[config.mk]
export PLATFORM = asap7
export DESIGN_NAME = reservation_station
export DESIGN_NICKNAME = d
export VERILOG_FILES = /design/src/rtl/reservation_station.sv
export SDC_FILE = /design/constraint.sdc
export NUM_CORES = 1
export LEC_CHECK = 0
export BUFFER_PORTS_ARGS = -buffer_cell BUFx2_ASAP7_75t_R
export CORE_UTILIZATION = 61
export CORNER = TC
export CTS_CLUSTER_DIAMETER = 8
export DETAILED_ROUTE_END_ITERATION = 7
export PLACE_DENSITY = 0.88
export SKIP_CTS_REPAIR_TIMING = 1
export SYNTH_ARGS = -nofsm -noshare
export SYNTH_HDL_FRONTEND = slang
export SYNTH_SLANG_ARGS = --single-unit
[constraint.sdc]
# times in ps, capacitances in fF
create_clock -name clock -period 440 [get_ports clock]
set_input_delay 66 -clock clock [delete_from_list [all_inputs] [get_ports clock]]
set_output_delay 66 -clock clock [all_outputs]
set_load 2 [all_outputs]
[src/rtl/reservation_station.sv]
// Unified 5-entry reservation station.
// Holds renamed instruction packets until both source tags are ready, wakes tags from CDB
// broadcasts and issues at most one ready entry per cycle (lowest index first).
//
// Packet layout (PKT_W = 53 bits, MSB first):
//   [52:50] fu        ALU=0, MULT=1, LOAD=2, STORE=3, BRANCH=4
//   [49:18] inst      inst==0 is the no-op encoding (no allocation request)
//   [17:12] dest_tag  {reg_num[4:0], ready}
//   [11:6]  tag1      {reg_num[4:0], ready}
//   [5:0]   tag2      {reg_num[4:0], ready}
//
// Ports:
//   clock          system clock, all state on posedge
//   reset          asynchronous active-low reset
//   packet_in      incoming renamed packet
//   cdb_ready      CDB broadcast valid
//   cdb_tag        CDB tag {reg_num, ready}; only reg_num is compared
//   issue_enable   downstream FU can accept an instruction
//   free           per-entry release mask, applied at the next posedge
//   allocate_done  combinational: packet_in is written at the next posedge
//   ready_issue    registered: issued_packet/issue_index are valid
//   issued_packet  registered issued packet (zero when not issuing)
//   issue_index    registered entry index of the issued packet (zero when not issuing)
module reservation_station #(
  parameter int unsigned RS_SIZE = 5,
  parameter int unsigned IDX_W   = 5,
  parameter int unsigned PKT_W   = 53
) (
  input  logic               clock,
  input  logic               reset,
  input  logic [PKT_W-1:0]   packet_in,
  input  logic               cdb_ready,
  input  logic [5:0]         cdb_tag,
  input  logic               issue_enable,
  input  logic [RS_SIZE-1:0] free,
  output logic               allocate_done,
  output logic               ready_issue,
  output logic [PKT_W-1:0]   issued_packet,
  output logic [IDX_W-1:0]   issue_index
);

  localparam int unsigned InstLsb = 18;
  localparam int unsigned InstMsb = 49;
  localparam int unsigned T1Rdy   = 6;
  localparam int unsigned T2Rdy   = 0;

  logic [RS_SIZE-1:0] valid_q, valid_d;
  logic [PKT_W-1:0]   pkt_q [RS_SIZE];
  logic [PKT_W-1:0]   pkt_d [RS_SIZE];

  logic               ready_issue_q, ready_issue_d;
  logic [PKT_W-1:0]   issued_packet_q, issued_packet_d;
  logic [IDX_W-1:0]   issue_index_q, issue_index_d;

  logic               alloc_req;
  logic               alloc_hit;
  logic [IDX_W-1:0]   alloc_idx;
  logic               issue_hit;
  logic [IDX_W-1:0]   issue_idx;
  logic [RS_SIZE-1:0] eligible;

  // The ready bit of the CDB tag carries no meaning for wakeup.
  logic unused_cdb_tag_rdy;
  assign unused_cdb_tag_rdy = cdb_tag[0];

  // Set the ready bit of any source tag whose reg_num matches the broadcast.
  function automatic logic [PKT_W-1:0] wake(input logic [PKT_W-1:0] p, input logic cv,
                                            input logic [4:0] cn);
    logic [PKT_W-1:0] r;
    r = p;
    if (cv && (p[11:7] == cn)) r[T1Rdy] = 1'b1;
    if (cv && (p[5:1] == cn)) r[T2Rdy] = 1'b1;
    return r;
  endfunction

  // Allocation target and issue selection both look only at current state, so entries
  // released at this edge are not reused until the following cycle.
  always_comb begin
    alloc_req = (packet_in[InstMsb:InstLsb] != '0);
    alloc_hit = 1'b0;
    alloc_idx = '0;
    issue_hit = 1'b0;
    issue_idx = '0;
    eligible  = '0;
    for (int i = RS_SIZE - 1; i >= 0; i--) begin
      eligible[i] = valid_q[i] && pkt_q[i][T1Rdy] && pkt_q[i][T2Rdy] && !free[i];
      if (!valid_q[i]) begin
        alloc_hit = 1'b1;
        alloc_idx = i[IDX_W-1:0];
      end
      if (eligible[i]) begin
        issue_hit = issue_enable;
        issue_idx = i[IDX_W-1:0];
      end
    end
  end

  assign allocate_done = alloc_req && alloc_hit;

  always_comb begin
    valid_d = valid_q;
    for (int i = 0; i < RS_SIZE; i++) begin
      pkt_d[i] = pkt_q[i];
      if (free[i]) begin
        valid_d[i] = 1'b0;
      end else if (issue_hit && (issue_idx == i[IDX_W-1:0])) begin
        valid_d[i] = 1'b0;
      end else if (valid_q[i]) begin
        pkt_d[i] = wake(pkt_q[i], cdb_ready, cdb_tag[5:1]);
      end
      // Target is invalid in current state, so free/issue above cannot conflict with it.
      if (allocate_done && (alloc_idx == i[IDX_W-1:0])) begin
        valid_d[i] = 1'b1;
        pkt_d[i]   = wake(packet_in, cdb_ready, cdb_tag[5:1]);
      end
    end
  end

  always_comb begin
    ready_issue_d   = 1'b0;
    issued_packet_d = '0;
    issue_index_d   = '0;
    for (int i = 0; i < RS_SIZE; i++) begin
      if (issue_hit && (issue_idx == i[IDX_W-1:0])) begin
        ready_issue_d   = 1'b1;
        issued_packet_d = pkt_q[i];
        issue_index_d   = issue_idx;
      end
    end
  end

  always_ff @(posedge clock or negedge reset) begin
    if (!reset) begin
      valid_q         <= '0;
      ready_issue_q   <= 1'b0;
      issued_packet_q <= '0;
      issue_index_q   <= '0;
      for (int i = 0; i < RS_SIZE; i++) pkt_q[i] <= '0;
    end else begin
      valid_q         <= valid_d;
      ready_issue_q   <= ready_issue_d;
      issued_packet_q <= issued_packet_d;
      issue_index_q   <= issue_index_d;
      for (int i = 0; i < RS_SIZE; i++) pkt_q[i] <= pkt_d[i];
    end
  end

  assign ready_issue   = ready_issue_q;
  assign issued_packet = issued_packet_q;
  assign issue_index   = issue_index_q;

endmodule

==> results of run 1 <==
critical path, delay by kind of cell:
family	cells	cell delay (ps)
AO/OA/AOI/OAI	1	25
buffers and inverters	4	91
AND/OR/NAND/NOR	3	145
power groups by stage:
stage          registers, µW  logic, µW  clock network, µW
3_5_place_dp            1750       1360                  0
4_1_cts                 1730       1360                776
2_1_floorplan           1700       1180                  0
3_3_place_gp            1740       1330                  0
6_report                1740       1380                779
5_1_grt                 1760       1440                806
flip-flops by register name (all words and copies together) (netlist names):
register / flops
issued_packet: 52
pkt_q: 265
valid_q: 5
issue_index: 3
per-stage QoR:
step | cells | hold slack [ps]
floorplan | 1678 | 44.8
global placement | 1852 | 57.9
detailed placement | 1852 | 58.4
CTS | 1923 | -14.1
global route | 1979 | 0.436
finish | 1979 | 4.05
layer usage:
| metal | wire length [µm] | up-vias | global-route usage |
|---|---|---|---|
| M1 | - | 5435 | - |
| M2 | 1550 | 8996 | 0.341 |
| M3 | 2670 | 1697 | 0.280 |
| M4 | 909 | 168 | 0.0319 |
| M5 | 141 | 0 | 0.0276 |
| M6 | 0 | 0 | 0 |
| M7 | 0 | - | 0 |
synthesized netlist by cell type (3+ instances only):
cell type,count,area share
AND2x4,4,0.0025
AND4x1,10,0.0044
NOR2x1,8,0.0030
AND2x2,4,0.0015
XNOR2x2,18,0.013
NAND2x1,31,0.012
AOI22x1,25,0.016
OA222x2,51,0.039
BUFx3,41,0.016
OR4x1,11,0.0049
AO21x1,266,0.10
XOR2x2,41,0.029
DFFASRHQNx1,325,0.54
INVx1,78,0.015
OA21x2,39,0.017
AOI21x1,249,0.13
AND5x1,8,0.0041
OR5x1,6,0.0030
NAND2x2,3,0.0019
OA22x2,32,0.020
AND3x1,7,0.0027
BUFx2,81,0.026
cell families after synthesis:
family	count (synthesis)
and+or+nand+nor	95
other	2
AOI/OAI and AO/OA	667
buffers and inverters	205
xor gates and xnor gates	59
DFF	325
worst max path at each step:
stage	from	endpoint	slack (ps)	cells past startpoint
detailed placement	packet_in[24]	pkt_q[229]	43	9
global placement	packet_in[24]	pkt_q[165]	44	8
finish	packet_in[24]	allocate_done	39	8
CTS	packet_in[24]	allocate_done	60	7
floorplan	packet_in[23]	allocate_done	87	7
global route	packet_in[24]	allocate_done	35	8
area by class of cell:
cell class | instances | area share
Inverter | 79 | 0.0130
Clock inverter | 1 | 0.000273
Timing Repair Buffer | 214 | 0.0657
Tap cell | 142 | 0.0155
Sequential cell | 325 | 0.462
Clock buffer | 70 | 0.0410
Multi-Input combinational cell | 821 | 0.349
Tie cell | 327 | 0.0536
==> metrics.md, run 1 <==
| Metric | Value |
|---|---|
| Syn Inst Count | `1353` |
| Grt ovf | `0` |
| Most common cell on crit path | `BUFx2` |
| Worst path cell trace | `BUFx2 -> BUFx2 -> OR4x1 -> OR5x1 -> OR4x1 -> BUFx6f -> OA21x2 -> BUFx2` |
| Required @ worst endpoint | `374 ps` |
| Placed Area | `252 µm²` |
| Fmax achieved | `2490 MHz` |
| Via count | `between 15000 and 20000` |
| CP max stage delay | `55 ps` |
| Num CTS Buffers | `39` |
| Drt via density | `8.23` |
| CP endpoint kind | `primary output` |
| Slew Limit Fails | `0` |
| Post-synthesis async set-or-reset flop share | `1.00` |
| Most frequent cells in the layout | `DFFASRHQNx1 (325), TIEHIx1 (325), AO21x1 (266)` |
| Routed Antenna Nets | `0` |
| Count of buffers from port buffering | `between 100 and 150` |
| Placed wire-length estimate | `3190 µm` |
| Setup TNS | `0 ps` |
| Share of layout cells above drive strength 1 | `0.261` |
| FILL cells | `1757` |
| Multi-input logic area | `93.1 µm²` |
| Sw Share | `0.342` |
| CTS tree | `done` |
| Largest family of logic cells by synthesized area | `compound AO/OA/AOI/OAI gates` |
| Avg WL per Cell | `2.66 µm` |
| Min Tclk post-route | `401 ps` |
| Crit path kind | `in2out` |
| FF/Latch Area | `123 µm²` |
| First-pass GRT wire length | `just over 8000 µm` |
| Xor and xnor area share after synthesis | `0.0412` |
| Reg-to-reg slack, setup | `88 ps` |
| Final period utilization | `0.911` |
| Compound-Gate Fraction of Synth Area | `0.323` |
| Hold Path Origin | `free[0]` |
| Combinational share of power | `0.354` |
| Overall power | `3900 µW` |
| Diodes inserted | `0` |
| Maximum buffer depth of the clock tree | `3` |
| P per Cell Area | `14600 nW/µm²` |
| Dpl ws | `43.5 ps` |
| Pin count of the biggest net entering global routing | `102` |
| Total core area | `372 µm²` |
| Status | `finished, final reports clean` |
| GRT Util Overall | `0.138` |
| Seq/Total Area, Yosys | `0.536` |
| Ys Warns | `1` |
| I/O pins | `between 100 and 150` |
| Avg Inst Size Synth | `0.170 µm²` |
| Peak supply drop | `approximately 6 mV` |
| Die width | `21.4 µm` |
| Clock skew | `roughly 10 ps` |
| Tightest Hold Check Type | `in2reg` |
| Simple-gate share of the synthesized area | `0.0410` |
| Starting Density | `0.619` |
| WP data arrival | `335 ps` |
| Clock tree sinks | `325` |
| Post-route cell area | `267 µm²` |
| Worst Hold Path Cells | `3` |
| Worst Hold End | `valid_q[0]` |
| Unrepaired setup endpoints after global routing | `false` |
| Mapped Area | `230 µm²` |
| Startpoint types | `primary input` |
| Sequential power share | `0.446` |
| Psw | `1330 µW` |
| Initial DRC Count | `approximately 570` |
| Pleak | `0.176 µW` |
| H-tree level count | `2` |
| Clk pwr share | `0.200` |
| P_int | `2560 µW` |
| Worst reg2reg path startpoint | `valid_q[0]` |
| Max_slew headroom | `0.469` |
| Unique masters post-synth | `32` |
| Worst R2R Path Depth | `6` |
| Adder-cell area share of the yosys netlist | `0` |
| Clock transition at path regs | `16 ps` |
| TritonRoute pass-1 iters | `4` |
| Synth Flop Type | `DFFASRHQNx1` |
| Die height | `21.4 µm` |
| Area delta synth->final | `16.0%` |
| Post-route DRC | `0` |
| Setup violations, final | `0` |
| Worst skew pair latency | `a little over 100 ps` |
| Final worst setup slack | `39.1 ps` |
| Worst-path fanout max | `12` |
| CTS root buf | `BUFx4` |
| Yosys reg bits | `325` |
| MaxCap Viol Count | `0` |
| Die area | `about 460 µm²` |
| Vias in the first global route | `between 10000 and 15000` |
| DRT Wirelength | `5270 µm` |
| Slowest-stage cell, CP | `OR5x1` |
| Final hold vios | `0` |
| Worst reg2reg endpoint | `pkt_q[165]` |
| Global placement routability congestion | `0.585` |
| Num rows | `between 70 and 80` |
| Final Util | `0.718` |
| Nets@finish | `1875` |
| Pin slew with the least headroom to its limit | `170 ps` |
Power figures use the tool's default switching activity.
==> run 2, diff against run 1 <==
- CORE_MARGIN: unset -> 2.5
==> metrics.md, run 2 (same netlist as run 1, synthesis figures left out) <==
| Metric | Value |
|---|---|
| Setup violations, final | `0` |
| Dpl ws | `28.2 ps` |
| MaxCap Viol Count | `0` |
| WP data arrival | `336 ps` |
| Worst skew pair latency | `101 ps` |
| Max_slew headroom | `0.212` |
| Crit path kind | `in2out` |
| Placed Cells incl. Taps | `1851` |
| Pin slew with the least headroom to its limit | `252 ps` |
| Clock skew | `7.56 ps` |
| Psw | `about 1300 µW` |
| Placed wire-length estimate | `3310 µm` |
| P_int | `around 2500 µW` |
| Worst-path fanout max | `12` |
| P per Cell Area | `14400 nW/µm²` |
| I/O pins | `128` |
| Worst reg2reg path startpoint | `valid_q[1]` |
| Number of flip-flops in the largest register | `265` |
| Via count | `16300` |
| Reg-to-reg slack, setup | `72 ps` |
| Global placement routability congestion | `0.572` |
| Clock tree sinks | `325` |
| Status | `finished, final reports clean` |
| Post-route DRC | `0` |
| GRT Util Overall | `0.106` |
| Slowest-stage cell, CP | `OR5x1` |
| Num CTS Buffers | `40` |
| DRT Wirelength | `approximately 5400 µm` |
| Min Tclk post-route | `402 ps` |
| Final worst setup slack | `~38 ps` |
| Fmax achieved | `between 2000 and 2500 MHz` |
| Diodes inserted | `0` |
| First-pass GRT wire length | `roughly 8100 µm` |
| Starting Density | `0.620` |
| Vias in the first global route | `roughly 14000` |
| Worst setup startpoint | `packet_in[24]` |
| Reg with most FFs | `pkt_q` |
| Area delta synth->final | `15.6%` |
| Setup TNS | `0 ps` |
| Required @ worst endpoint | `374 ps` |
| Die height | `between 20 and 25 µm` |
| Routed Antenna Nets | `0` |
| Final hold vios | `0` |
| TritonRoute pass-1 iters | `4` |
| Maximum buffer depth of the clock tree | `3` |
| Overall power | `around 3800 µW` |
| Clock transition at path regs | `15 ps` |
| Worst path cell trace | `BUFx2 -> BUFx2 -> OR4x1 -> OR5x1 -> OR4x1 -> BUFx6f -> OA21x2 -> BUFx2` |
| Sequential power share | `0.452` |
| Die area | `slightly below 600 µm²` |
| Worst R2R Path Depth | `6` |
| Slew Limit Fails | `0` |
| Unrepaired setup endpoints after global routing | `false` |
| CP max stage delay | `55 ps` |
| Final period utilization | `0.913` |
| CP endpoint kind | `primary output` |
| Clk pwr share | `0.189` |
| Sw Share | `0.344` |
| Total core area | `371 µm²` |
| Count of buffers from port buffering | `around 120` |
| Die width | `24.4 µm` |
| Grt ovf | `0` |
| Worst reg2reg endpoint | `pkt_q[0]` |
| Combinational share of power | `0.359` |
| Num rows | `71` |
| Fin Hold WS | `approximately 9.5 ps` |
| Initial DRC Count | `476` |
| Avg WL per Cell | `2.72 µm` |
| Worst Setup EP | `allocate_done` |
| FILL cells | `1679` |
| Nets@finish | `1877` |
| Pin count of the biggest net entering global routing | `116` |
| Non-Filler Instances | `1972` |
| CTS root buf | `BUFx4` |
| Most frequent cells in the layout | `DFFASRHQNx1 (325), TIEHIx1 (325), AO21x1 (266)` |
| Most common cell on crit path | `BUFx2` |
| Pleak | `0.174 µW` |
| Peak supply drop | `6.00 mV` |
| Share of layout cells above drive strength 1 | `0.258` |
| Drt via density | `8.28` |
| Tightest Hold Check Type | `in2reg` |
| H-tree level count | `2` |
| Startpoint types | `primary input` |
| CTS tree | `done` |
[run 2: cell count changes in the layout (fill, tap and decap cells not counted), sizes merged]
cell  previous run  this run
BUF            284       277
[run 2: metal layers]
layer | vias to the layer above | routed length, µm | global-route usage
M3 | 1656 | 2770 | 0.220
M2 | 9068 | 1520 | 0.237
M5 | 0 | 181 | 0.0279
M6 | 0 | 0 | 0
M4 | 173 | 906 | 0.0339
M7 | - | 0 | 0
M1 | 5430 | - | -
[run 2: power by group through the flow]
stage	registers (µW)	logic, µW	clock network (µW)
after global routing	1760	1440	754
final	1730	1380	725
after CTS	1730	1360	724
after detailed placement	1750	1360	0
after floorplan	1700	1180	0
after global placement	1740	1330	0
[run 2: final cells by class]
cell class / count / area [µm²] / share of cell area
well taps: 142 / 4.14 / 0.0156
clock buffers: 62 / 9.78 / 0.0368
clock inverters: 1 / 0.0729 / 0.000274
inverters: 79 / 3.47 / 0.0131
repair buffers: 215 / 17.7 / 0.0665
multi-input cells: 821 / 93.1 / 0.350
flip-flops and latches: 325 / 123 / 0.464
tie cells: 327 / 14.3 / 0.0538
[run 2: critical path: cells and delay by family]
family,cells,cell delay (ps)
AOI/OAI and AO/OA,1,24
buffers and inverters,4,92
and+or+nand+nor,3,147
[run 2: worst min-delay path by stage]
stage / to / slack [ps] / depth (start not counted) / start
floorplan: issue_index[0] / 45 / 0 / reset
global placement: issued_packet[25] / 58 / 1 / pkt_q[25]
detailed placement: issued_packet[21] / 59 / 1 / pkt_q[21]
CTS: issue_index[2] / -28 / 1 / reset
global route: pkt_q[118] / 0.6 / 3 / packet_in[12]
finish: valid_q[4] / 10 / 3 / free[4]
[run 2: per-stage QoR]
step / utilization / area [µm²]
after floorplan: - / 244
after global placement: 0.678 / 251
after detailed placement: 0.678 / 251
after CTS: 0.705 / 261
after global routing: 0.717 / 266
final: 0.717 / 266
